**config.mk**
```make
export PLATFORM = ihp-sg13g2
export DESIGN_NAME = alu_rcl_seq_flat
export DESIGN_NICKNAME = d
export VERILOG_FILES = /design/src/rtl/alu_rcl_seq_pkg.sv /design/src/rtl/alu_rcl_seq_if.sv /design/src/rtl/alu_rcl_seq_rcl_step.sv /design/src/rtl/alu_rcl_seq.sv /design/src/flat_wrapper.sv
export SDC_FILE = /design/constraint.sdc
export NUM_CORES = 1
export LEC_CHECK = 0
export BUFFER_PORTS_ARGS = -buffer_cell sg13g2_buf_1
export CAP_MARGIN = 20
export CORE_UTILIZATION = 55
export DETAILED_ROUTE_END_ITERATION = 10
export HOLD_SLACK_MARGIN = 0.03
export PLACE_DENSITY_LB_ADDON = 0.05
export SLEW_MARGIN = 10
export SYNTH_ARGS = -nofsm -noshare
export SYNTH_HDL_FRONTEND = slang
export SYNTH_HIERARCHICAL = 1
export SYNTH_SLANG_ARGS = --single-unit
```
**constraint.sdc**
```tcl
create_clock -name clk -period 1.4 [get_ports clk]
set_input_delay 0.28 -clock clk [delete_from_list [all_inputs] [get_ports clk]]
set_output_delay 0.28 -clock clk [all_outputs]
set_load 0.02 [all_outputs]
```
**src/rtl/alu_rcl_seq_pkg.sv**
```systemverilog
// Shared definitions for the iterative rotate-left-through-carry unit:
// widths, ring lengths, FSM state codes and the result payload.
package alu_rcl_seq_pkg;

    localparam int unsigned W      = 16;
    localparam int unsigned CNT_W  = 8;
    localparam int unsigned BYTE_W = 8;
    localparam int unsigned RING_W = 17;
    localparam int unsigned RING_B = 9;

    typedef enum logic [1:0] {
        ST_IDLE = 2'd0,
        ST_RUN  = 2'd1,
        ST_FIN  = 2'd2
    } state_t;

    typedef struct packed {
        logic [W-1:0] r;
        logic         cout;
        logic         ovf;
    } rsp_t;

    // A rotation by the ring length is the identity, so only the remainder matters.
    function automatic logic [CNT_W-1:0] eff_count(input logic [CNT_W-1:0] cnt,
                                                   input logic             word);
        if (word)
            return CNT_W'(32'(cnt) % RING_W);
        else
            return CNT_W'(32'(cnt) % RING_B);
    endfunction

endpackage

```
**src/rtl/alu_rcl_seq_if.sv**
```systemverilog
// Request/response bundle between the ALU sequencer and the RCL unit.
interface alu_rcl_seq_if;

    logic                                start;
    logic [alu_rcl_seq_pkg::W-1:0]       A;
    logic                                Cin;
    logic [alu_rcl_seq_pkg::CNT_W-1:0]   count;
    logic                                w;
    logic                                busy;
    logic                                done;
    logic [alu_rcl_seq_pkg::W-1:0]       R;
    logic                                Cout;
    logic                                OF;

    modport master (
        output start, A, Cin, count, w,
        input  busy, done, R, Cout, OF
    );

    modport slave (
        input  start, A, Cin, count, w,
        output busy, done, R, Cout, OF
    );

endinterface

```
**src/rtl/alu_rcl_seq_rcl_step.sv**
```systemverilog
// One-bit rotate-left-through-carry of {c,d}: 17-bit ring in word mode,
// 9-bit ring over d[7:0] in byte mode (upper byte forced to zero).
module rcl_step
    import alu_rcl_seq_pkg::*;
(
    input  logic [W-1:0] d,
    input  logic         c,
    input  logic         w,
    output logic [W-1:0] q,
    output logic         co
);

    always_comb begin
        q  = '0;
        co = 1'b0;
        if (w) begin
            co = d[W-1];
            q  = {d[W-2:0], c};
        end else begin
            co = d[BYTE_W-1];
            q  = {{(W-BYTE_W){1'b0}}, d[BYTE_W-2:0], c};
        end
    end

endmodule

```
**src/rtl/alu_rcl_seq.sv**
```systemverilog
// Iterative RCL unit: one ring step per clock, start/busy/done handshake.
// Build option ALU_RCL_MOD_REDUCE_EN reduces the count modulo the ring length at load.
module alu_rcl_seq
    import alu_rcl_seq_pkg::*;
(
    input  logic         clk,
    input  logic         rst,
    alu_rcl_seq_if.slave bus
);

    state_t           state, state_nx;
    logic [W-1:0]     d_q, d_nx, step_d;
    logic             c_q, c_nx, step_c;
    logic [CNT_W-1:0] n_q, n_nx;
    logic             w_q, w_nx;
    logic             c1_q, c1_nx;
    logic             busy_q, busy_nx;
    logic             done_q, done_nx;
    rsp_t             rsp_q, rsp_nx;
    logic             msb;

    rcl_step u_step (
        .d  (d_q),
        .c  (c_q),
        .w  (w_q),
        .q  (step_d),
        .co (step_c)
    );

    assign msb = w_q ? d_q[W-1] : d_q[BYTE_W-1];

    // Next-state, datapath and output-register next values.
    always_comb begin
        state_nx = state;
        d_nx     = d_q;
        c_nx     = c_q;
        n_nx     = n_q;
        w_nx     = w_q;
        c1_nx    = c1_q;
        rsp_nx   = rsp_q;

        case (state)
            ST_IDLE: begin
                if (bus.start) begin
                    state_nx = ST_RUN;
                    d_nx     = bus.w ? bus.A : {{(W-BYTE_W){1'b0}}, bus.A[BYTE_W-1:0]};
                    c_nx     = bus.Cin;
                    w_nx     = bus.w;
                    c1_nx    = (bus.count == CNT_W'(1));
`ifdef ALU_RCL_MOD_REDUCE_EN
                    n_nx     = eff_count(bus.count, bus.w);
`else
                    n_nx     = bus.count;
`endif
                end
            end
            ST_RUN: begin
                if (n_q != '0) begin
                    d_nx = step_d;
                    c_nx = step_c;
                    n_nx = n_q - CNT_W'(1);
                end else begin
                    state_nx    = ST_FIN;
                    rsp_nx.r    = d_q;
                    rsp_nx.cout = c_q;
                    rsp_nx.ovf  = c1_q & (msb ^ c_q);
                end
            end
            ST_FIN: begin
                state_nx = ST_IDLE;
            end
            default: begin
                state_nx = ST_IDLE;
            end
        endcase

        busy_nx = (state_nx == ST_RUN);
        done_nx = (state_nx == ST_FIN);
    end

    always_ff @(posedge clk) begin
        if (rst) begin
            state  <= ST_IDLE;
            d_q    <= '0;
            c_q    <= 1'b0;
            n_q    <= '0;
            w_q    <= 1'b0;
            c1_q   <= 1'b0;
            busy_q <= 1'b0;
            done_q <= 1'b0;
            rsp_q  <= '0;
        end else begin
            state  <= state_nx;
            d_q    <= d_nx;
            c_q    <= c_nx;
            n_q    <= n_nx;
            w_q    <= w_nx;
            c1_q   <= c1_nx;
            busy_q <= busy_nx;
            done_q <= done_nx;
            rsp_q  <= rsp_nx;
        end
    end

    assign bus.busy = busy_q;
    assign bus.done = done_q;
    assign bus.R    = rsp_q.r;
    assign bus.Cout = rsp_q.cout;
    assign bus.OF   = rsp_q.ovf;

endmodule
```
**src/flat_wrapper.sv**
```systemverilog
// flat-port wrapper written by rule: the top's interface ports become plain ports
module alu_rcl_seq_flat import alu_rcl_seq_pkg::*;
  (clk, rst, bus_start, bus_A, bus_Cin, bus_count, bus_w, bus_busy, bus_done, bus_R, bus_Cout, bus_OF);
  alu_rcl_seq_if bus_i ();
  input  logic clk;
  input  logic rst;
  input wire logic [$bits(bus_i.start)-1:0] bus_start;
  input wire logic [$bits(bus_i.A)-1:0] bus_A;
  input wire logic [$bits(bus_i.Cin)-1:0] bus_Cin;
  input wire logic [$bits(bus_i.count)-1:0] bus_count;
  input wire logic [$bits(bus_i.w)-1:0] bus_w;
  output wire logic [$bits(bus_i.busy)-1:0] bus_busy;
  output wire logic [$bits(bus_i.done)-1:0] bus_done;
  output wire logic [$bits(bus_i.R)-1:0] bus_R;
  output wire logic [$bits(bus_i.Cout)-1:0] bus_Cout;
  output wire logic [$bits(bus_i.OF)-1:0] bus_OF;
  assign bus_i.start = bus_start;
  assign bus_i.A = bus_A;
  assign bus_i.Cin = bus_Cin;
  assign bus_i.count = bus_count;
  assign bus_i.w = bus_w;
  assign bus_busy = bus_i.busy;
  assign bus_done = bus_i.done;
  assign bus_R = bus_i.R;
  assign bus_Cout = bus_i.Cout;
  assign bus_OF = bus_i.OF;
  alu_rcl_seq u_core (.clk(clk), .rst(rst), .bus(bus_i));
endmodule
```
==> results of run 1 <==
## path summary, 6_finish.rpt
path                                 startpoint               to  depth (start not counted)
worst max-delay path            u_core/bus.busy  u_core/bus.R[2]                          6
worst min-delay path               bus_count[1]    u_core/n_q[1]                          3
worst max register to register  u_core/bus.busy  u_core/bus.R[2]                          6
worst min register to register  u_core/bus.R[7]  u_core/bus.R[7]                          2
## flip-flops by register name (all words and copies together) (netlist names)
signal,count
u_core/bus.R,16
u_core/d_q,16
u_core/n_q,8
u_core/bus.Cout,1
u_core/bus.OF,1
u_core/bus.busy,1
u_core/c1_q,1
u_core/c_q,1
u_core/state,1
u_core/w_q,1
## worst min-delay path, delay by kind of cell
family / cells / cell delay [ps]
buffers and inverters: 1 / 60
AOI/OAI and AO/OA: 2 / 130
## report_power, final
part | internal [mW] | total (mW) | switching, mW
sequential | 1.99 | 2.07 | 0.0727
combinational | 0.187 | 0.489 | 0.302
clock | 0.238 | 0.515 | 0.277
total | 2.42 | 3.07 | 0.652
## synth_stat cells, types with 9 or more instances
cell,number
sg13g2_o21ai_1,12
sg13g2_inv_1,13
sg13g2_nor2_1,9
sg13g2_mux2_1,12
sg13g2_a22oi_1,13
sg13g2_and2_1,12
sg13g2_dfrbpq_1,47
sg13g2_a21o_1,10
sg13g2_a21oi_1,31
sg13g2_buf_1,17
sg13g2_nand2_1,49
sg13g2_nand3_1,14
## metal layers
layer	global-route usage [%]	vias up	part of all wire, %
Metal1	-	1080	-
Metal2	18.3	816	54
Metal3	11.2	22	44
Metal4	0	2	1.8
Metal5	0	-	0.16
## cell type report
type / count / area (sq um)
flip-flops and latches: 47 / 2300
tie cells: 47 / 341
repair buffers: 67 / 490
inverters: 13 / 70.8
fillers: 429 / 2590
clock inverters: 1 / 5.44
clock buffers: 9 / 131
multi-input cells: 181 / 1750
## logic make-up after synthesis
| family | after synthesis |
|---|---|
| xor gates and xnor gates | 1 |
| DFF | 47 |
| AOI/OAI and AO/OA | 67 |
| muxes | 12 |
| and+or+nand+nor | 101 |
| buffers and inverters | 35 |
| other | 1 |
==> flow_metrics.env, run 1 <==
export IMPL_worst_slew_margin_rel_pct=91.1
export IMPL_route_antenna_remaining_nets=0
export IMPL_synthesized_area_fraction_occupied_by_and_or_nand_nor_cells_pct=19.4
export IMPL_cts_hold_buffers_added=0
export IMPL_metal4RoutedLength_um=136
export IMPL_syn_mean_instance_area_sq_um=16.4
export IMPL_grt_first_pass_wirelength_um=12400
export IMPL_timing_final_setup_violations=0
export IMPL_total_routing_usage_gr_pct=7.13
export IMPL_whs_ps=282
export IMPL_worst_slew_pin_transition_ps=222
export IMPL_finalWorstPathRequiredPeriod_ps=1240
export IMPL_min_delay_path_class="in -> reg"
export IMPL_skew_ps=3.94
export IMPL_critical_path_top_delay_family="simple AND/OR/NAND/NOR gates"
export IMPL_syn_area_sq_um=4340
export IMPL_fin_nets=395
export IMPL_critical_path_max_stage_delay_ps=240
export IMPL_synth_main_ff_cell="sg13g2_dfrbpq_1"
export IMPL_die_height_um=124
export IMPL_leakagePower_nw=173
export IMPL_grt_start_max_net_pins=9
export IMPL_syn_inst=264
export IMPL_start_util_pct=56.5
export IMPL_synth_largest_area_cell="sg13g2_dfrbpq_1"
export IMPL_route_metal3_wl_um=3390
export IMPL_via_count_of_the_first_global_routing_pass=2054
export IMPL_timing_setup_tns_ps=0
export IMPL_synth_area_mux_share_pct=5.02
export IMPL_synth_ff_latch_count=47
export IMPL_final_hold_violation_count=0
export IMPL_number_of_antenna_violations_at_the_first_check_in_global_routing=0
export IMPL_portBuffers=48
export IMPL_floorplan_tapcells=0
export IMPL_setup_reg_to_reg_worst_slack_ps=160
export IMPL_end_kind="register"
export IMPL_areaGrowthSynthToFinish_pct=17.2
export IMPL_fin_util_pct=66.2
export IMPL_clock_tree_root_cell="sg13g2_buf_4"
export IMPL_post_synth_num_cell_types=27
export IMPL_power_density_cell_area_nw_per_um2=604
export IMPL_post_synth_main_area_contributors="sg13g2_dfrbpq_1 (53%), sg13g2_nand2_1 (8.2%), sg13g2_a21oi_1 (6.5%)"
export IMPL_tritoncts="built"
export IMPL_cts_resized_gates=0
export IMPL_layoutNonFillerInstCount=365
export IMPL_final_max_slew_violation_count=0
export IMPL_worstPathMaxFanout=8
export IMPL_critical_path_startpoint_type="register"
export IMPL_globalRoute_totalOverflow=0
export IMPL_number_of_placement_rows=23
export IMPL_synth_top_area_share_pct=53.1
export IMPL_fp_dieW_um=124
export IMPL_fp_coreArea_sq_um=7680
export IMPL_layout_cells_most_common="sg13g2_buf_1"
export IMPL_cts_htree_levels=3
export IMPL_setup_repair_after_global_routing_missed_its_margin="false"
export IMPL_cp_slowest_cell="sg13g2_dfrbpq_1"
export IMPL_cts_repair_timing_setup_buffer_count=0
export IMPL_drt_drc_violations_left=0
export IMPL_clkLatencyLatePin_ps=230
export IMPL_synthesized_area_fraction_occupied_by_ao_oa_aoi_and_oai_cells_pct=15.5
export IMPL_synth_xor_area_share_pct=0.335
export IMPL_power_total_mw=3.07
export IMPL_timing_max_cap_violations=0
export IMPL_run_status="finished clean"
export IMPL_path_class="reg -> reg"
export IMPL_dr_first_iter_drc_count=90
export IMPL_worst_endpoint_arrival_ps=1340
export IMPL_first_pass_iters=4
export IMPL_pins_over_their_fanout_limit=0
export IMPL_antenna_cells_inserted=0
export IMPL_final_area_sq_um=5090
export IMPL_final_period_utilization_pct=88.5
export IMPL_area_of_the_die_sq_um=15300
export IMPL_cell_count_after_placement=355
export IMPL_overall_via_count_from_detail_route=1920
export IMPL_clkTransAtPathRegs_ps=40
export IMPL_synth_comb_area_leader="simple AND/OR/NAND/NOR gates"
export IMPL_timing_critical_path_buf_inv=1
export IMPL_num_io_pins=49
export IMPL_cts_buffer_depth=2
export IMPL_place_gp_congestion=0.496
export IMPL_pre_cts_ws_ps=183
export IMPL_wl_metal2_um=4090
export IMPL_clock_buffers_created_by_tritoncts=9
export IMPL_yosysSeqAreaShare_pct=53.1
export IMPL_routedWlPerCell_um=20.9
export IMPL_final_layout_size_suffix_gt1_share_pct=4.93
export IMPL_finalWorstSetupSlack_ps=161
export IMPL_placement_cell_area_sq_um=4950
export IMPL_ys_warnings=5
export IMPL_path_cells="nor2b_2, nand2_2, or2_1, buf_1, nand2_1, a21oi_1"
export IMPL_routed_wirelength_um=7630
export IMPL_final_hpwl_from_detailed_placement_um=6110
export IMPL_commonest_cells_after_routing_fill_and_taps_aside="sg13g2_buf_1 (65), sg13g2_nand2_1 (49), sg13g2_dfrbpq_1 (47), sg13g2_tiehi (47), sg13g2_a21oi_1 (31)"
export IMPL_clock_sinks=47
export IMPL_vias_per_cell=5.26
export IMPL_critPathRequiredTime_ps=1500
export IMPL_peakVddDrop_mv=4.40
export IMPL_max_fclk_mhz=807
Power figures use the tool's default switching activity.
==> inputs of run 2 (changes only) <==
--- a/config.mk
+++ b/config.mk
@@ -7,11 +7,12 @@
 export LEC_CHECK = 0
 export BUFFER_PORTS_ARGS = -buffer_cell sg13g2_buf_1
 export CAP_MARGIN = 20
+export CORE_ASPECT_RATIO = 2
 export CORE_UTILIZATION = 55
 export DETAILED_ROUTE_END_ITERATION = 10
 export HOLD_SLACK_MARGIN = 0.03
 export PLACE_DENSITY_LB_ADDON = 0.05
-export SLEW_MARGIN = 10
+export SLEW_MARGIN = 15
 export SYNTH_ARGS = -nofsm -noshare
 export SYNTH_HDL_FRONTEND = slang
 export SYNTH_HIERARCHICAL = 1
==> run 2 against run 1 <==
Net effect: total power grew 0.47%; flip-flop and latch count is the same; maximum frequency up 4.0%; core utilization grew 1.3 points; clock power about the same; global-route usage rose by 0.61 points; critical path depth fell by 1; largest cell class unchanged.
==> flow_metrics.env, run 2 (same netlist as run 1, synthesis figures left out) <==
export IMPL_path_class="reg -> reg"
export IMPL_critical_path_startpoint_type="register"
export IMPL_overall_via_count_from_detail_route=2040
export IMPL_cts_repair_timing_setup_buffer_count=0
export IMPL_run_status="finished clean"
export IMPL_total_routing_usage_gr_pct=7.74
export IMPL_drt_drc_violations_left=0
export IMPL_clock_tree_root_cell="sg13g2_buf_4"
export IMPL_first_pass_iters=4
export IMPL_final_max_slew_violation_count=0
export IMPL_finalWorstSetupSlack_ps=209
export IMPL_die_height_um=161
export IMPL_cp_slowest_cell="sg13g2_dfrbpq_1"
export IMPL_final_area_sq_um=5100
export IMPL_layout_cells_most_common="sg13g2_buf_1"
export IMPL_critPathRequiredTime_ps=1520
export IMPL_via_count_of_the_first_global_routing_pass=2026
export IMPL_area_of_the_die_sq_um=15700
export IMPL_worst_slew_pin_transition_ps=244
export IMPL_end_kind="register"
export IMPL_worstPathMaxFanout=8
export IMPL_cts_hold_buffers_added=0
export IMPL_globalRoute_totalOverflow=0
export IMPL_areaGrowthSynthToFinish_pct=17.5
export IMPL_num_io_pins=49
export IMPL_number_of_placement_rows=32
export IMPL_worst_endpoint_arrival_ps=1310
export IMPL_final_hpwl_from_detailed_placement_um=6530
export IMPL_grt_first_pass_wirelength_um=13000
export IMPL_portBuffers=48
export IMPL_clock_buffers_created_by_tritoncts=9
export IMPL_fin_nets=397
export IMPL_finalWorstPathRequiredPeriod_ps=1190
export IMPL_skew_ps=3.63
export IMPL_fp_dieW_um=97.8
export IMPL_timing_final_setup_violations=0
export IMPL_fin_util_pct=67.5
export IMPL_tritoncts="built"
export IMPL_final_period_utilization_pct=85.1
export IMPL_cts_htree_levels=3
export IMPL_pre_cts_ws_ps=220
export IMPL_critical_path_max_stage_delay_ps=250
export IMPL_final_hold_violation_count=0
export IMPL_timing_critical_path_mode_cell="sg13g2_buf_1"
export IMPL_fp_coreArea_sq_um=7550
export IMPL_path_cells="nor2b_2, buf_1, a21oi_2, buf_1, a21o_1"
export IMPL_layoutNonFillerInstCount=367
export IMPL_cell_count_after_placement=357
export IMPL_min_delay_path_class="in -> reg"
export IMPL_vias_per_cell=5.56
export IMPL_clkTransAtPathRegs_ps=40
export IMPL_worst_slew_margin_rel_pct=90.3
export IMPL_timing_max_cap_violations=0
export IMPL_placement_cell_area_sq_um=4960
export IMPL_leakagePower_nw=168
export IMPL_commonest_cells_after_routing_fill_and_taps_aside="sg13g2_buf_1 (69), sg13g2_nand2_1 (49), sg13g2_dfrbpq_1 (47), sg13g2_tiehi (47), sg13g2_a21oi_1 (31)"
export IMPL_routedWlPerCell_um=21.8
export IMPL_number_of_antenna_violations_at_the_first_check_in_global_routing=0
export IMPL_grt_start_max_net_pins=9
export IMPL_dr_first_iter_drc_count=141
export IMPL_antenna_cells_inserted=0
export IMPL_timing_setup_tns_ps=0
export IMPL_setup_repair_after_global_routing_missed_its_margin="false"
export IMPL_peakVddDrop_mv=7.20
export IMPL_clock_sinks=47
export IMPL_cts_buffer_depth=2
export IMPL_place_gp_congestion=0.490
export IMPL_routed_wirelength_um=8010
export IMPL_power_density_cell_area_nw_per_um2=606
export IMPL_final_layout_size_suffix_gt1_share_pct=4.36
export IMPL_floorplan_tapcells=0
export IMPL_max_fclk_mhz=839
export IMPL_clkLatencyLatePin_ps=230
export IMPL_route_antenna_remaining_nets=0
export IMPL_start_util_pct=57.5
export IMPL_pins_over_their_fanout_limit=0
export IMPL_cts_resized_gates=0
## run 2: path summary, 6_finish.rpt
kind         slack [ps]             start          endpoint  depth (start not counted)
max                 210   u_core/bus.busy    u_core/d_q[14]                          5
min                 240               rst   u_core/bus.R[1]                          2
max reg2reg         210   u_core/bus.busy    u_core/d_q[14]                          5
min reg2reg         300  u_core/bus.R[14]  u_core/bus.R[14]                          2
## run 2: final cells by class
cell class / count / area (sq um)
Fill cell: 405 / 2450
Clock inverter: 1 / 5.44
Inverter: 13 / 70.8
Timing Repair Buffer: 69 / 501
Sequential cell: 47 / 2300
Clock buffer: 9 / 131
Tie cell: 47 / 341
Multi-Input combinational cell: 181 / 1750
## run 2: per-layer routing
layer / GRT usage, % / vias to the layer above / wire [um]
Metal4: 0.183 / 0 / 358
Metal5: 0 / - / 0
Metal3: 9.99 / 57 / 3030
Metal2: 22.2 / 902 / 4620
Metal1: - / 1081 / -
## run 2: metrics by stage
step           power [mW]  hold slack (ps)
5_1_grt              3.23              223
4_1_cts              3.10              225
3_3_place_gp         2.59              285
3_5_place_dp         2.59              288
2_1_floorplan        2.47              276
6_report             3.09              237
## run 2: power breakdown
group | switching (mW) | internal, mW
Combinational | 0.314 | 0.187
Clock | 0.277 | 0.238
Sequential | 0.0750 | 1.99
Total | 0.666 | 2.42
## run 2: critical path, delay by kind of cell (launching register included)
| family | cells | cell delay (ps) |
|---|---|---|
| buffers and inverters | 2 | 380 |
| and+or+nand+nor | 1 | 170 |
| AOI/OAI and AO/OA | 2 | 280 |
| DFF | 1 | 250 |
==> inputs of run 3 (changes only) <==
--- a/config.mk
+++ b/config.mk
@@ -6,7 +6,6 @@
 export NUM_CORES = 1
 export LEC_CHECK = 0
 export BUFFER_PORTS_ARGS = -buffer_cell sg13g2_buf_1
-export CAP_MARGIN = 20
 export CORE_ASPECT_RATIO = 2
 export CORE_UTILIZATION = 55
 export DETAILED_ROUTE_END_ITERATION = 10
@@ -15,5 +14,4 @@
 export SLEW_MARGIN = 15
 export SYNTH_ARGS = -nofsm -noshare
 export SYNTH_HDL_FRONTEND = slang
-export SYNTH_HIERARCHICAL = 1
 export SYNTH_SLANG_ARGS = --single-unit
==> run 3 against run 2 <==
Net effect: worst hold slack improved by 25 ps; sequential power barely moved; largest power group unchanged; largest cell class unchanged; maximum frequency fell by 6.1%; area after synthesis down 0.13%; count of clock-buffer cells in the layout unchanged; critical path depth grew 2; die area is essentially flat.
==> flow_metrics.env, run 3 <==
export IMPL_fin_nets=398
export IMPL_first_pass_iters=4
export IMPL_end_kind="register"
export IMPL_path_cells="nor3_1, nand3_1, a221oi_1, buf_2, buf_1, a22oi_1, inv_1"
export IMPL_final_hpwl_from_detailed_placement_um=6260
export IMPL_layout_cells_most_common="sg13g2_buf_1"
export IMPL_via_count_of_the_first_global_routing_pass=2021
export IMPL_syn_inst=252
export IMPL_timing_final_setup_violations=0
export IMPL_final_max_slew_violation_count=0
export IMPL_worst_endpoint_arrival_ps=1380
export IMPL_synth_ff_latch_count=47
export IMPL_clock_sinks=47
export IMPL_critical_path_max_stage_delay_ps=210
export IMPL_clock_tree_root_cell="sg13g2_buf_4"
export IMPL_drt_drc_violations_left=0
export IMPL_clkLatencyLatePin_ps=230
export IMPL_final_layout_size_suffix_gt1_share_pct=11.4
export IMPL_clock_buffers_created_by_tritoncts=9
export IMPL_ys_warnings=1
export IMPL_worst_slew_margin_rel_pct=87.9
export IMPL_leakagePower_nw=165
export IMPL_post_synth_most_frequent_cells="sg13g2_dfrbpq_1 (47), sg13g2_nand2_1 (35), sg13g2_nand3_1 (23)"
export IMPL_grt_first_pass_wirelength_um=12600
export IMPL_grt_start_max_net_pins=9
export IMPL_hold_path_cell_count=3
export IMPL_timing_max_cap_violations=0
export IMPL_finalWorstPathRequiredPeriod_ps=1270
export IMPL_number_of_antenna_violations_at_the_first_check_in_global_routing=0
export IMPL_path_class="reg -> reg"
export IMPL_cp_slowest_cell="sg13g2_nor3_1"
export IMPL_start_util_pct=57.4
export IMPL_timing_setup_tns_ps=0
export IMPL_syn_mean_instance_area_sq_um=17.2
export IMPL_post_synth_num_cell_types=31
export IMPL_pins_over_their_fanout_limit=0
export IMPL_crit_reg2reg_launch="u_core.n_q[7]"
export IMPL_tritoncts="built"
export IMPL_power_density_cell_area_nw_per_um2=600
export IMPL_synth_largest_area_cell="sg13g2_dfrbpq_1"
export IMPL_route_antenna_remaining_nets=0
export IMPL_areaGrowthSynthToFinish_pct=20.6
export IMPL_number_of_placement_rows=32
export IMPL_critPathRequiredTime_ps=1510
export IMPL_setup_repair_after_global_routing_missed_its_margin="false"
export IMPL_fp_coreArea_sq_um=7550
export IMPL_syn_area_sq_um=4330
export IMPL_total_routing_usage_gr_pct=7.52
export IMPL_die_height_um=161
export IMPL_final_hold_violation_count=0
export IMPL_fp_dieW_um=97.8
export IMPL_post_synth_main_area_contributors="sg13g2_dfrbpq_1 (53%), sg13g2_nand2_1 (5.9%), sg13g2_nand3_1 (4.8%)"
export IMPL_commonest_cells_after_routing_fill_and_taps_aside="sg13g2_buf_1 (68), sg13g2_dfrbpq_1 (47), sg13g2_tiehi (47)"
export IMPL_final_period_utilization_pct=90.6
export IMPL_peakVddDrop_mv=7.50
export IMPL_hold_start="bus_count[3]"
export IMPL_run_status="finished clean"
export IMPL_synthMostInstantiatedCell="sg13g2_dfrbpq_1"
export IMPL_ff_latch_area_sq_um=2300
export IMPL_fin_util_pct=69.2
export IMPL_num_io_pins=49
export IMPL_critical_path_startpoint_type="register"
export IMPL_area_of_the_die_sq_um=15700
export IMPL_yosysSeqAreaShare_pct=53.1
export IMPL_vias_per_cell=5.39
export IMPL_clkTransAtPathRegs_ps=50
export IMPL_routedWlPerCell_um=21.3
export IMPL_min_delay_path_class="in -> reg"
export IMPL_skew_ps=9.53
export IMPL_routed_wirelength_um=7840
export IMPL_synth_top_area_share_pct=53.1
export IMPL_fillers=385
export IMPL_multi_input_area_sq_um=1760
export IMPL_floorplan_tapcells=0
export IMPL_worstPathMaxFanout=6
export IMPL_max_fclk_mhz=788
export IMPL_crit_path_start="u_core.n_q[7]"
export IMPL_cts_buffer_depth=2
export IMPL_antenna_cells_inserted=0
export IMPL_worst_slew_pin_transition_ps=305
export IMPL_overall_via_count_from_detail_route=1984
export IMPL_globalRoute_totalOverflow=0
export IMPL_synth_main_ff_cell="sg13g2_dfrbpq_1"
export IMPL_place_gp_congestion=0.505
export IMPL_dr_first_iter_drc_count=89
export IMPL_cts_htree_levels=3
export IMPL_portBuffers=48
export IMPL_r2r_cells=7
run 3: cell types whose count changed after synthesis, sizes merged, moves of 3 or more:
cell	delta
a21oi	-3
and2	-8
buf	-5
nand2	-6
nand3	+9
nor2	-4
run 3: final cells by class:
cell class                 instances  area share (%)
clock buffer                       9            2.50
clock inverter                     1           0.104
inverter                          15            1.56
multi-input combinational        172            33.7
sequential                        47            44.1
tie                               47            6.53
timing repair buffer              77            11.6
run 3: what timing repair did:
item                       4_1_cts  5_1_grt
setup endpoints to repair        0       23
hold buffers                     0        0
resized for setup                0        2
setup buffers                    0        3
run 3: cell families after synthesis:
group	share of synthesized area (%)
xor+xnor	0.335
other cells	0.168
mux	4.19
compound gates	15.6
buf+inv	6.28
flops	53.1
simple gates	20.3
run 3: metrics by stage:
step	total power, mW	setup slack, ps	hold WS (ps)	cell area (sq um)	cells
floorplan	2.47	258	282	4670	298
global placement	2.61	78.7	283	5050	355
detailed placement	2.62	76.0	285	5050	355
CTS	3.14	44.9	257	5190	365
global route	3.28	3.05	277	5220	368
finish	3.14	131	262	5220	368
run 3: where the power goes:
group          internal (mW)  switching [mW]  total (mW)
sequential              1.99          0.0800        2.07
combinational          0.226           0.315       0.541
clock                  0.239           0.286       0.524
total                   2.46           0.681        3.14
run 3: worst max-delay path, delay by kind of cell, from the launching register on:
kind	cells	cell delay, ps
compound gates	2	280
buf+inv	3	330
flops	1	200
simple gates	2	340
run 3: metal layers:
layer   track usage (%)  routed length (um)
Metal2             21.9                4660
Metal3             9.49                2850
Metal4            0.122                 331
Metal5                0                   0
run 3: final timing paths:
kind,end,slack [ps]
setup / recovery,u_core.d_q[3],130
hold / removal,u_core.n_q[3],260
setup reg to reg,u_core.d_q[3],130
hold reg to reg,u_core.bus.R[10],300
